$ cat config.mk
export PLATFORM = ihp-sg13g2
export DESIGN_NAME = code2421_bcd_decoder
export DESIGN_NICKNAME = d
export VERILOG_FILES = /design/src/rtl/code2421_bcd_decoder.sv
export SDC_FILE = /design/constraint.sdc
export NUM_CORES = 1
export LEC_CHECK = 0
export ABC_AREA = 1
export ABC_CLOCK_PERIOD_IN_PS = 1200
export BUFFER_PORTS_ARGS = -buffer_cell sg13g2_buf_4
export CAP_MARGIN = 20
export CORE_MARGIN = 18
export CORE_UTILIZATION = 28
export CTS_CLUSTER_SIZE = 8
export DETAILED_ROUTE_END_ITERATION = 7
export PLACE_DENSITY_LB_ADDON = 0.08
export SLEW_MARGIN = 20
export SYNTH_ARGS = -nofsm -noshare
export SYNTH_HDL_FRONTEND = slang
export SYNTH_SLANG_ARGS = --single-unit
$ cat constraint.sdc
create_clock -name clk -period 1.2 [get_ports clk]
set_input_delay 0.24 -clock clk [delete_from_list [all_inputs] [get_ports clk]]
set_output_delay 0.24 -clock clk [all_outputs]
set_load 0.05 [all_outputs]
$ cat src/rtl/code2421_bcd_decoder.sv
// 2421-code to packed 8421 BCD word assembler with valid/ready on both sides.
// Digits shift in at bits [3:0]; a word closes on in_last or when DIGITS digits are held.
module code2421_bcd_decoder #(
  parameter int DIGITS = 4
) (
  input  logic                  clk,
  input  logic                  rst_n,
  input  logic                  in_valid,
  output logic                  in_ready,
  input  logic [3:0]            in_code,
  input  logic                  in_last,
  output logic                  out_valid,
  input  logic                  out_ready,
  output logic [4*DIGITS-1:0]   out_bcd,
  output logic [3:0]            out_count,
  output logic                  out_err
);

  localparam logic [3:0] DIGITS_C = 4'(DIGITS);

  typedef enum logic [1:0] {
    IDLE  = 2'd0,
    ACCUM = 2'd1,
    HOLD  = 2'd2
  } state_t;

  state_t              state_r, state_s;
  logic [4*DIGITS-1:0] acc_r, acc_s;
  logic [3:0]          cnt_r, cnt_s;
  logic                err_r, err_s;
  logic [4*DIGITS-1:0] bcd_r, bcd_s;
  logic [3:0]          count_r, count_s;
  logic                oerr_r, oerr_s;

  logic [4:0]          dec_s;
  logic [4*DIGITS-1:0] digit_ext_s;
  logic [4*DIGITS-1:0] shifted_s;
  logic [3:0]          cnt_inc_s;
  logic                err_inc_s;

  // Returns {invalid, digit}; the six unused codes decode to 0 and flag invalid.
  function automatic logic [4:0] decode_2421(input logic [3:0] code);
    logic [4:0] res;
    if (code <= 4'd4) begin
      res = {1'b0, code};
    end else if (code >= 4'd11) begin
      res = {1'b0, code - 4'd6};
    end else begin
      res = {1'b1, 4'd0};
    end
    return res;
  endfunction

  // Digit decode and the candidate accumulator update for this cycle.
  always_comb begin
    dec_s          = decode_2421(in_code);
    digit_ext_s    = '0;
    digit_ext_s[3:0] = dec_s[3:0];
    shifted_s      = (acc_r << 3'd4) | digit_ext_s;
    cnt_inc_s      = cnt_r + 4'd1;
    err_inc_s      = err_r | dec_s[4];
  end

  // Next-state and next-data logic.
  always_comb begin
    state_s = state_r;
    acc_s   = acc_r;
    cnt_s   = cnt_r;
    err_s   = err_r;
    bcd_s   = bcd_r;
    count_s = count_r;
    oerr_s  = oerr_r;
    case (state_r)
      IDLE, ACCUM: begin
        if (in_valid) begin
          if (in_last || (cnt_inc_s == DIGITS_C)) begin
            state_s = HOLD;
            bcd_s   = shifted_s;
            count_s = cnt_inc_s;
            oerr_s  = err_inc_s;
            acc_s   = '0;
            cnt_s   = 4'd0;
            err_s   = 1'b0;
          end else begin
            state_s = ACCUM;
            acc_s   = shifted_s;
            cnt_s   = cnt_inc_s;
            err_s   = err_inc_s;
          end
        end else begin
          state_s = state_r;
        end
      end
      HOLD: begin
        if (out_ready) begin
          state_s = IDLE;
          bcd_s   = '0;
          count_s = 4'd0;
          oerr_s  = 1'b0;
        end else begin
          state_s = HOLD;
        end
      end
      default: begin
        state_s = IDLE;
        acc_s   = '0;
        cnt_s   = 4'd0;
        err_s   = 1'b0;
        bcd_s   = '0;
        count_s = 4'd0;
        oerr_s  = 1'b0;
      end
    endcase
  end

  // State register.
  always_ff @(posedge clk or negedge rst_n) begin
    if (!rst_n) begin
      state_r <= IDLE;
    end else begin
      state_r <= state_s;
    end
  end

  // Accumulator and held-word registers; held word is zero outside HOLD.
  always_ff @(posedge clk or negedge rst_n) begin
    if (!rst_n) begin
      acc_r   <= '0;
      cnt_r   <= 4'd0;
      err_r   <= 1'b0;
      bcd_r   <= '0;
      count_r <= 4'd0;
      oerr_r  <= 1'b0;
    end else begin
      acc_r   <= acc_s;
      cnt_r   <= cnt_s;
      err_r   <= err_s;
      bcd_r   <= bcd_s;
      count_r <= count_s;
      oerr_r  <= oerr_s;
    end
  end

  assign in_ready  = (state_r != HOLD);
  assign out_valid = (state_r == HOLD);
  assign out_bcd   = bcd_r;
  assign out_count = count_r;
  assign out_err   = oerr_r;

endmodule

==> results of run 1 <==
==> cells in the final DEF, fill, tap and decap left out <==
| master | instances |
|---|---|
| nand2_1 | 81 |
| buf_4 | 41 |
| dfrbpq_1 | 40 |
| nand2_2 | 35 |
| inv_1 | 13 |
| nor2_1 | 11 |
| buf_1 | 10 |
| nand3_1 | 9 |
| nor2_2 | 5 |
| nor2b_1 | 3 |
| o21ai_1 | 3 |
| a21oi_1 | 3 |
| buf_2 | 3 |
| inv_4 | 2 |
| nor3_2 | 1 |
| nor2b_2 | 1 |
| xor2_1 | 1 |
| nor4_1 | 1 |
| inv_2 | 1 |
| xnor2_1 | 1 |
| nor3_1 | 1 |
| buf_8 | 1 |
==> through the flow <==
stage	cells	setup slack [ns]	instance area (sq um)	power, mW	util [%]
after floorplan	217	0.190	3480	2.99	-
after global placement	258	0.0941	3990	3.41	32.8
after detailed placement	258	0.0994	3990	3.40	32.8
after CTS	267	0.0893	4120	3.98	33.9
after global routing	267	0.0201	4120	4.13	33.9
final	267	0.115	4120	3.92	33.9
==> where the power goes <==
part | switching [mW] | internal [mW]
registers | 0.118 | 2.16
logic | 0.690 | 0.375
clock network | 0.293 | 0.275
total | 1.10 | 2.81
==> logic make-up (layout without fill, tap and decap cells) <==
| group | after synthesis | after routing | share of synthesized area, % |
|---|---|---|---|
| xor+xnor | 2 | 2 | 0.836 |
| simple gates | 148 | 148 | 36.2 |
| flops | 40 | 40 | 56.4 |
| buf+inv | 21 | 71 | 5.01 |
| compound gates | 6 | 6 | 1.57 |
==> sequential cells by signal, summed over array words and instances (netlist names) <==
register / cells
out_bcd: 16
out_err: 1
state_r: 2
out_count: 4
err_r: 1
acc_r: 12
cnt_r: 4
==> how the worst min path moves through the flow <==
| stage | depth (start not counted) | slack [ns] | endpoint | startpoint |
|---|---|---|---|---|
| after global placement | 2 | 0.28 | out_bcd[15] | acc_r[11] |
| after CTS | 3 | 0.19 | acc_r[3] | in_valid |
| after detailed placement | 2 | 0.28 | out_bcd[14] | acc_r[10] |
| after global routing | 1 | 0.20 | acc_r[4] | rst_n |
| after floorplan | 2 | 0.27 | out_bcd[12] | acc_r[8] |
| final | 3 | 0.20 | acc_r[3] | in_valid |
==> critical path, delay by kind of cell (launching register included) <==
family / cells / cell delay (ns)
and+or+nand+nor: 5 / 0.51
DFF: 1 / 0.27
buffers and inverters: 1 / 0.18
==> routing by layer <==
| metal | wire [um] | share of wire, % | up-vias | global-route usage (%) |
|---|---|---|---|---|
| Metal1 | - | - | 801 | - |
| Metal2 | 3090 | 51 | 631 | 10.2 |
| Metal3 | 2990 | 49 | 2 | 7.08 |
| Metal4 | 13 | 0.21 | 0 | 0 |
| Metal5 | 0 | 0 | - | 0 |
==> cell type report <==
| type | count | area share, % |
|---|---|---|
| clock buffer | 9 | 3.17 |
| inverter | 16 | 2.42 |
| multi-input combinational | 156 | 32.6 |
| sequential | 40 | 47.5 |
| timing repair buffer | 46 | 14.3 |
==> results by group, run 1 <==
Floorplanning
  • Die Wd: 147 um
  • Full die area: 21700 sq um
  • I/O pin count: 32
  • Initial core utilization: 28.6%
  • Die H: 147 um
  • Tap cells: 0
  • Row count: 29
  • Core Region: 12200 sq um

Logic synthesis
  • Yosys cell types: 20
  • Synthesized area: 3470 sq um
  • Syn Nets: 226
  • Cells after Synth: 217
  • Yosys top cell area share: 56.4%
  • Most frequent cell after synthesis: nand2_1
  • Area leader, netlist: dfrbpq_1
  • Top post-synthesis cells by area: dfrbpq_1, nand2_1, nand2_2
  • Ys Warns: 1
  • Syn avg cell area: 16.0 sq um
  • Yosys reg bits: 40
  • Prevailing post-synth register cell: dfrbpq_1
  • Synth cell count leaders: nand2_1, dfrbpq_1, nand2_2
  • Sequential area share after synthesis: 56.4%

Drt
  • Drt wl/cell: 22.8 um
  • First DRT Iteration DRCs: 63
  • Drt via density: 5.37
  • Via count: 1434
  • Detailed-route wire length: 6090 um
  • Number of remaining DRC errors: 0
  • Final ANT Viol Nets: 0
  • DR pass1 iterations: 4

Global routing
  • Gr ovfl total: 0
  • Vias in the first global route: 1598
  • Largest net degree at the start of global routing: 9
  • Initial antenna violation count: 0
  • First-pass GRT wire length: 10000 um
  • GRT Util Overall: 4.23%

STA
  • RSZ-0062 raised after global routing: no
  • Slew margin rel.: 89.5%
  • Worst slew pin tran: 0.262 ns
  • Final setup viols: 0
  • Worst hold slack: 0.200 ns
  • Fmax: 922 MHz
  • Max-slew violations: 0
  • Final hold viol count: 0
  • Post-route clock period utilization: 90.4%
  • Clock Skew: 0.00884 ns
  • Final setup TNS: 0 ns
  • Minimum clock period: 1.08 ns
  • Max-fanout violation count: 0

Finish
  • Area of the multi-input gates: 1340 sq um
  • Fin nets: 278
  • Antenna diodes: 0
  • Filler instances: 823
  • Proportion of layout cells with a drive suffix above 1: 33.7%
  • FF/Latch Area: 1960 sq um
  • Area growth, synth to finish: 18.6%

Clock network
  • CTS max path bufs: 2
  • H-tree depth: 3
  • Hold-fix buffers, CTS: 0
  • CTS Sinks: 40
  • Worst-skew pair later-pin latency: 0.23 ns
  • Post-CTS Setup Bufs: 0
  • CTS tree: built
  • Post-cts sizing count: 0
  • Clock-pin slew on the worst setup and hold paths: 0.05 ns
  • Inserted Clock Buffers: 9
  • CTS root buffer: buf_4

Critical path
  • Required @ worst endpoint: 1.31 ns
  • Crit-path max FO: 8
  • RR Endpoint: out_bcd[9]
  • CP max-delay cell: dfrbpq_1
  • Crit-path max cell delay: 0.27 ns
  • Setup crit start kind: flip-flop
  • Reg2Reg Launch Point: state_r[1]
  • Critical path capture point: out_bcd[9]
  • Setup slack, reg-to-reg: 0.12 ns
  • Crit path launch: state_r[1]
  • Setup CP Type: flip-flop to flip-flop
  • Crit. End Element: flip-flop
  • CP Data Arrival Time: 1.20 ns
  • Cell Chain, Critical Path: nor2_2, nor2_2, nor2b_2, buf_2, nand2_2, nand2_2
  • FF-to-FF path depth: 6

Placed design
  • DP HPWL: 4690 um
  • Port Buffers: 31
  • Final GP Congestion: 0.466

Power
  • Pwr/cell area: 950 nW/um^2
  • Leakage power: 517 nW
  • Maximum vdd drop: 8.75 mV

Job
  • Count of max-cap constraint violations: 0

Run status
  • Outcome: finished, final reports clean

Hold path
  • Worst min path class: input pin to flip-flop
No activity file was read; power rests on OpenSTA's default activity.
==> run 2: changes to the inputs <==
--- a/config.mk
+++ b/config.mk
@@ -10,7 +10,7 @@
 export BUFFER_PORTS_ARGS = -buffer_cell sg13g2_buf_4
 export CAP_MARGIN = 20
 export CORE_MARGIN = 18
-export CORE_UTILIZATION = 28
+export CORE_UTILIZATION = 50
 export CTS_CLUSTER_SIZE = 8
 export DETAILED_ROUTE_END_ITERATION = 7
 export PLACE_DENSITY_LB_ADDON = 0.08
==> run 2 against run 1 <==
Against the previous run: highest routed layer unchanged; die area decreased by 34%; global-route usage increased by 1.3 points; via count decreased by 2.2%; final cell count increased by 0.75%; sequential share of layout area decreased by 0.10 points.
==> results by group, run 2 (synthesis results as in run 1) <==
Global routing
  • GRT Util Overall: 5.52% (+1.3 points)
  • Gr ovfl total: 0 (unchanged)
  • Initial antenna violation count: 0 (unchanged)
  • Largest net degree at the start of global routing: 9 (unchanged)
  • Vias in the first global route: 1534 (-4.0%)
  • First-pass GRT wire length: 8760 um (-13%)

Critical path
  • Crit-path max cell delay: 0.20 ns (-0.07 ns)
  • CP Depth: 8 (+2)
  • Most frequent CP cell: nand2_2
  • CP Data Arrival Time: 1.17 ns (-0.03 ns)
  • Crit. End Element: flip-flop
  • Cell Chain, Critical Path: nand2_2, inv_4, nand2_2, nand3_1, nand2_2, buf_1, nand2_1, nand2_2
  • Crit-path max FO: 7 (-1)
  • Setup crit start kind: flip-flop
  • Top delay family on crit path: simple AND/OR/NAND/NOR gates
  • Crit path launch: cnt_r[1]
  • CP bufs+invs: 2 (+1)
  • Reg2Reg Launch Point: cnt_r[1]
  • Setup CP Type: flip-flop to flip-flop
  • FF-to-FF path depth: 8 (+2)
  • CP max-delay cell: dfrbpq_1
  • Required @ worst endpoint: 1.30 ns (about the same)

Power
  • Tot Pwr: 3.88 mW (-0.81%)
  • Maximum vdd drop: 24.0 mV (+170%)
  • Leakage power: 179 nW (-65%)
  • Pwr/cell area: 940 nW/um^2 (-1.0%)

Drt
  • Drt via density: 5.22 (-2.9%)
  • Metal2 wire length: 2790 um (-9.7%)
  • Number of remaining DRC errors: 0 (unchanged)
  • Top routing layer used: Metal4
  • First DRT Iteration DRCs: 45 (-29%)
  • DR pass1 iterations: 4 (unchanged)
  • DR WL Metal4: 47 um (+260%)
  • Via count: 1403 (-2.2%)
  • Final ANT Viol Nets: 0 (unchanged)
  • Detailed-route wire length: 5290 um (-13%)
  • Drt wl/cell: 19.7 um (-14%)
  • Metal3 Routed Length: 2450 um (-18%)

STA
  • Max-fanout violation count: 0 (unchanged)
  • Minimum clock period: 1.07 ns (-0.0196 ns)
  • Slew margin rel.: 89.6% (about the same)
  • Worst slew pin tran: 0.260 ns (-0.00181 ns)
  • Final setup viols: 0 (unchanged)
  • Post-route clock period utilization: 88.8% (-1.6 points)
  • Final setup TNS: 0 ns (unchanged)
  • Fmax: 939 MHz (+1.8%)
  • RSZ-0062 raised after global routing: no
  • Final hold viol count: 0 (unchanged)
  • Worst hold slack: 0.222 ns (+0.0223 ns)
  • Clock Skew: 0.00384 ns (-0.00501 ns)
  • Max-slew violations: 0 (unchanged)

Hold path
  • Hold Path Depth: 3 (unchanged)
  • Worst hold start: in_valid
  • Worst min path class: input pin to flip-flop

Finish
  • Most common cell after layout, fill and taps aside: nand2_1
  • Antenna diodes: 0 (unchanged)
  • Area growth, synth to finish: 18.9%
  • Final instance area: 4130 sq um (+0.22%)
  • Filler instances: 348 (-58%)
  • Most frequent cells in the layout: nand2_1, dfrbpq_1, buf_4
  • Largest register FFs: 16 (unchanged)
  • Fin nets: 280 (+0.72%)
  • Post-Layout Cell Count: 269 (+0.75%)
  • Proportion of layout cells with a drive suffix above 1: 33.5% (-0.25 points)

Floorplanning
  • Die H: 119 um (-19%)
  • Full die area: 14200 sq um (-34%)
  • Initial core utilization: 52.7% (+24 points)
  • Tap cells: 0 (unchanged)
  • Row count: 21 (-28%)
  • I/O pin count: 32 (unchanged)
  • Core Region: 6590 sq um (-46%)
  • Die Wd: 119 um (-19%)

Run status
  • Outcome: finished, final reports clean

Clock network
  • Worst-skew pair later-pin latency: 0.22 ns (about the same)
  • CTS Sinks: 40 (unchanged)
  • Post-CTS Setup Bufs: 0 (unchanged)
  • CTS tree: built
  • Inserted Clock Buffers: 9 (unchanged)
  • Post-cts sizing count: 0 (unchanged)
  • Clock-pin slew on the worst setup and hold paths: 0.04 ns (about the same)
  • H-tree depth: 3 (unchanged)
  • Hold-fix buffers, CTS: 0 (unchanged)
  • CTS root buffer: buf_4
  • CTS max path bufs: 2 (unchanged)

Placed design
  • DP HPWL: 4210 um (-10%)
  • Final GP Congestion: 0.511 (+9.7%)
  • Placed Cells: 260 (+0.78%)
  • Instance area at placement: 4000 sq um (+0.18%)
  • Port Buffers: 31 (unchanged)

Job
  • Count of max-cap constraint violations: 0 (unchanged)
## run 2: tightest hold or removal path: stages
cell,delay (ns)
buf_4,0.06
nand2_1,0.04
o21ai_1,0.06
## run 2: report_power, final
group / total [mW] / internal [mW] / switching [mW]
logic: 1.06 / 0.375 / 0.680
clock network: 0.543 / 0.274 / 0.269
registers: 2.29 / 2.17 / 0.120
total: 3.88 / 2.81 / 1.07
## run 2: path summary, 6_finish.rpt
check | to | slack, ns
max | out_bcd[13] | 0.13
min | acc_r[3] | 0.22
max reg2reg | out_bcd[13] | 0.13
min reg2reg | out_bcd[14] | 0.29
max in group asynchronous | acc_r[5] | 0.67
min in group asynchronous | out_bcd[14] | 0.23
## run 2: layout make-up
type | count | area [sq um] | area share, %
sequential | 40 | 1960 | 47.4
multi-input combinational | 156 | 1340 | 32.5
timing repair buffer | 48 | 597 | 14.4
clock buffer | 9 | 131 | 3.16
inverter | 16 | 99.8 | 2.42
## run 2: stage by stage
stage	util (%)	setup WS [ns]
after floorplan	-	0.190
after global placement	60.7	0.0999
after detailed placement	60.7	0.0527
after CTS	62.6	0.0669
after global routing	62.7	0.0199
final	62.7	0.135
## run 2: metal layers
layer   track usage [%]  up-vias
Metal5                0        -
Metal1                -      799
Metal2             13.4      596
Metal4                0        0
Metal3             9.15        8
==> run 3: changes to the inputs <==
--- a/config.mk
+++ b/config.mk
@@ -5,7 +5,7 @@
 export SDC_FILE = /design/constraint.sdc
 export NUM_CORES = 1
 export LEC_CHECK = 0
-export ABC_AREA = 1
+export ABC_AREA = 0
 export ABC_CLOCK_PERIOD_IN_PS = 1200
 export BUFFER_PORTS_ARGS = -buffer_cell sg13g2_buf_4
 export CAP_MARGIN = 20
@@ -14,7 +14,7 @@
 export CTS_CLUSTER_SIZE = 8
 export DETAILED_ROUTE_END_ITERATION = 7
 export PLACE_DENSITY_LB_ADDON = 0.08
-export SLEW_MARGIN = 20
+export SLEW_MARGIN = 5
 export SYNTH_ARGS = -nofsm -noshare
 export SYNTH_HDL_FRONTEND = slang
 export SYNTH_SLANG_ARGS = --single-unit
==> run 3 against run 2 <==
Against the previous run: non-clock buffer count increased by 3; register-to-register slack got worse by 0.02 ns; via count fell by 3.2%; sequential share of layout area up 2.3 points; clock skew fell by 0.0014 ns; flip-flop and latch count unchanged; maximum frequency decreased by 1.6%; routed wire length grew 2.7%; combinational power decreased by 44%; final cell count decreased by 15%; largest power group unchanged.
==> results by group, run 3 <==
STA
  • Max-fanout violation count: 0 (unchanged)
  • Max-slew violations: 0 (unchanged)
  • Fmax: 923 MHz (-1.6%)
  • RSZ-0062 raised after global routing: no
  • Minimum clock period: 1.08 ns (+0.0178 ns)
  • Final hold viol count: 0 (unchanged)
  • Worst slew pin tran: 0.219 ns (-0.0418 ns)
  • Final setup TNS: 0 ns (unchanged)
  • Slew margin rel.: 91.3% (+1.7 points)
  • Final setup viols: 0 (unchanged)
  • Clock Skew: 0.00241 ns (-0.00143 ns)
  • Post-route clock period utilization: 90.3% (+1.5 points)

Logic synthesis
  • Area leader, netlist: dfrbpq_1
  • Most frequent cell after synthesis: dfrbpq_1
  • Synthesized area: 3320 sq um (-4.4%)
  • Sequential area share after synthesis: 59.0% (+2.6 points)
  • Yosys top cell area share: 59.0% (+2.6 points)
  • Top post-synthesis cells by area: dfrbpq_1, a21o_1, nor3_1
  • Ys Warns: 1 (unchanged)
  • Syn avg cell area: 18.9 sq um (+18%)
  • Synth cell count leaders: dfrbpq_1, a21o_1, nor3_1, o21ai_1, nand2_1
  • Prevailing post-synth register cell: dfrbpq_1
  • Syn Nets: 185 (-18%)
  • Cells after Synth: 176 (-19%)
  • Yosys reg bits: 40 (unchanged)
  • Yosys cell types: 29 (+45%)

Drt
  • Final ANT Viol Nets: 0 (unchanged)
  • Drt via density: 5.96 (+14%)
  • Via count: 1358 (-3.2%)
  • DR pass1 iterations: 4 (unchanged)
  • Drt wl/cell: 23.8 um (+21%)
  • Detailed-route wire length: 5430 um (+2.7%)
  • First DRT Iteration DRCs: 75 (+67%)
  • Number of remaining DRC errors: 0 (unchanged)

Finish
  • Filler instances: 343 (-1.4%)
  • Proportion of layout cells with a drive suffix above 1: 23.2% (-10 points)
  • Fin nets: 239 (-15%)
  • Area growth, synth to finish: 18.7%
  • FF/Latch Area: 1960 sq um (unchanged)
  • Antenna diodes: 0 (unchanged)
  • Largest register FFs: 16 (unchanged)
  • Post-Layout Cell Count: 228 (-15%)
  • Most frequent cells in the layout: buf_4, dfrbpq_1, a21o_1
  • Area of the multi-input gates: 1150 sq um (-14%)
  • Most common cell after layout, fill and taps aside: buf_4

Critical path
  • Required @ worst endpoint: 1.31 ns (about the same)
  • RR Endpoint: out_bcd[7]
  • CP Depth: 5 (-3)
  • Crit path launch: cnt_r[0]
  • Setup slack, reg-to-reg: 0.12 ns (-0.02 ns)
  • Reg2Reg Launch Point: cnt_r[0]
  • Critical path capture point: out_bcd[7]
  • Crit-path max cell delay: 0.26 ns (+0.06 ns)
  • Setup crit start kind: flip-flop
  • CP bufs+invs: 1 (-1)
  • Crit. End Element: flip-flop
  • CP Data Arrival Time: 1.19 ns (+0.02 ns)
  • Top delay family on crit path: compound AO/OA/AOI/OAI gates
  • CP max-delay cell: dfrbpq_1
  • FF-to-FF path depth: 5 (-3)
  • Crit-path max FO: 8 (+1)
  • Setup CP Type: flip-flop to flip-flop
  • Cell Chain, Critical Path: and2_2, a21oi_2, a21o_2, buf_2, a21o_1

Global routing
  • Gr ovfl total: 0 (unchanged)
  • Vias in the first global route: 1501 (-2.2%)
  • GRT Util Overall: 6.01% (+0.50 points)
  • Initial antenna violation count: 0 (unchanged)
  • First-pass GRT wire length: 9090 um (+3.9%)
  • Largest net degree at the start of global routing: 9 (unchanged)

Floorplanning
  • Core Region: 6440 sq um (-2.3%)
  • Tap cells: 0 (unchanged)
  • I/O pin count: 32 (unchanged)
  • Row count: 21 (unchanged)
  • Full die area: 13800 sq um (-3.1%)
  • Initial core utilization: 51.6% (-1.1 points)
  • Die H: 117 um (-1.6%)
  • Die Wd: 117 um (-1.6%)

Clock network
  • CTS Sinks: 40 (unchanged)
  • CTS tree: built
  • Inserted Clock Buffers: 9 (unchanged)
  • Hold-fix buffers, CTS: 0 (unchanged)
  • H-tree depth: 3 (unchanged)
  • Post-CTS Setup Bufs: 0 (unchanged)
  • Clock-pin slew on the worst setup and hold paths: 0.04 ns (about the same)
  • Post-cts sizing count: 0 (unchanged)
  • CTS max path bufs: 2 (unchanged)
  • Worst-skew pair later-pin latency: 0.22 ns (about the same)
  • CTS root buffer: buf_4

Placed design
  • Placed Cells: 219 (-16%)
  • Final GP Congestion: 0.479 (-6.2%)
  • DP HPWL: 4250 um (+1.1%)
  • Port Buffers: 31 (unchanged)

Hold path
  • Worst min path class: input pin to flip-flop

Power
  • Int Power: 2.52 mW (-11%)
  • Maximum vdd drop: 8.24 mV (-66%)
  • Clock power share: 17.2% (+3.2 points)
  • Seq pwr share: 64.4% (+5.6 points)
  • Leakage power: 179 nW (about the same)
  • Pwr/cell area: 818 nW/um^2 (-13%)
  • Combinational share of power: 18.4% (-8.8 points)
  • Switching Share: 21.9% (-5.6 points)
  • NetSw: 706 uW (-34%)

Job
  • Count of max-cap constraint violations: 0 (unchanged)

Run status
  • Outcome: finished, final reports clean
-- run 3: cell count changes after synthesis, moves of 3 or more --
cell      previous run  this run
a21o_1               0        22
buf_2                3         0
buf_4                0         3
nand2_1             81        16
nand2_2             35         1
nand2b_1             0         7
nand3_1              9         2
nor2_1              12         2
nor2_2               4         1
nor3_1               1        19
o21ai_1              3        19
or2_1                0         3
-- run 3: final cells by class --
type	instances	share of cell area, %
repair buffers	51	15.7
flip-flops and latches	40	49.7
inverters	15	2.07
multi-input cells	113	29.2
clock buffers	9	3.31
-- run 3: worst min-delay path by stage --
stage,from,slack [ns],cells past startpoint,end
after floorplan,acc_r[0],0.26,2,acc_r[0]
after CTS,in_valid,0.18,2,state_r[0]
final,in_valid,0.18,2,state_r[0]
after global routing,in_valid,0.17,2,state_r[0]
after detailed placement,acc_r[11],0.28,2,acc_r[11]
after global placement,acc_r[8],0.27,2,acc_r[8]
-- run 3: cells by family after synthesis --
kind of cell	synth area share [%]
AO/OA/AOI/OAI	15.9
flip-flops	59.0
AND/OR/NAND/NOR	16.3
buffers and inverters	6.34
multiplexers	1.15
XOR/XNOR	1.31
-- run 3: stage by stage --
step           power (mW)  utilization (%)  cell area, sq um  setup slack [ns]  hold WS (ns)
2_1_floorplan        2.49                -              3320             0.104         0.262
3_3_place_gp         2.69             59.2              3810             0.155         0.271
3_5_place_dp         2.70             59.2              3810             0.113         0.276
4_1_cts              3.25             61.2              3940             0.109         0.179
5_1_grt              3.35             61.2              3940            0.0350         0.168
6_report             3.22             61.2              3940             0.117         0.185
-- run 3: power groups by stage --
stage | Combinational (mW) | Sequential (mW) | Clock, mW
after global routing | 0.646 | 2.09 | 0.622
after floorplan | 0.258 | 2.23 | 0
after CTS | 0.604 | 2.08 | 0.569
final | 0.594 | 2.08 | 0.554
after global placement | 0.593 | 2.09 | 0
after detailed placement | 0.599 | 2.10 | 0
-- run 3: layer usage --
metal,routed length (um),GRT usage (%),vias up
Metal5,0,0,-
Metal4,41,0,0
Metal3,2520,9.42,13
Metal2,2870,15.4,607
Metal1,-,-,738
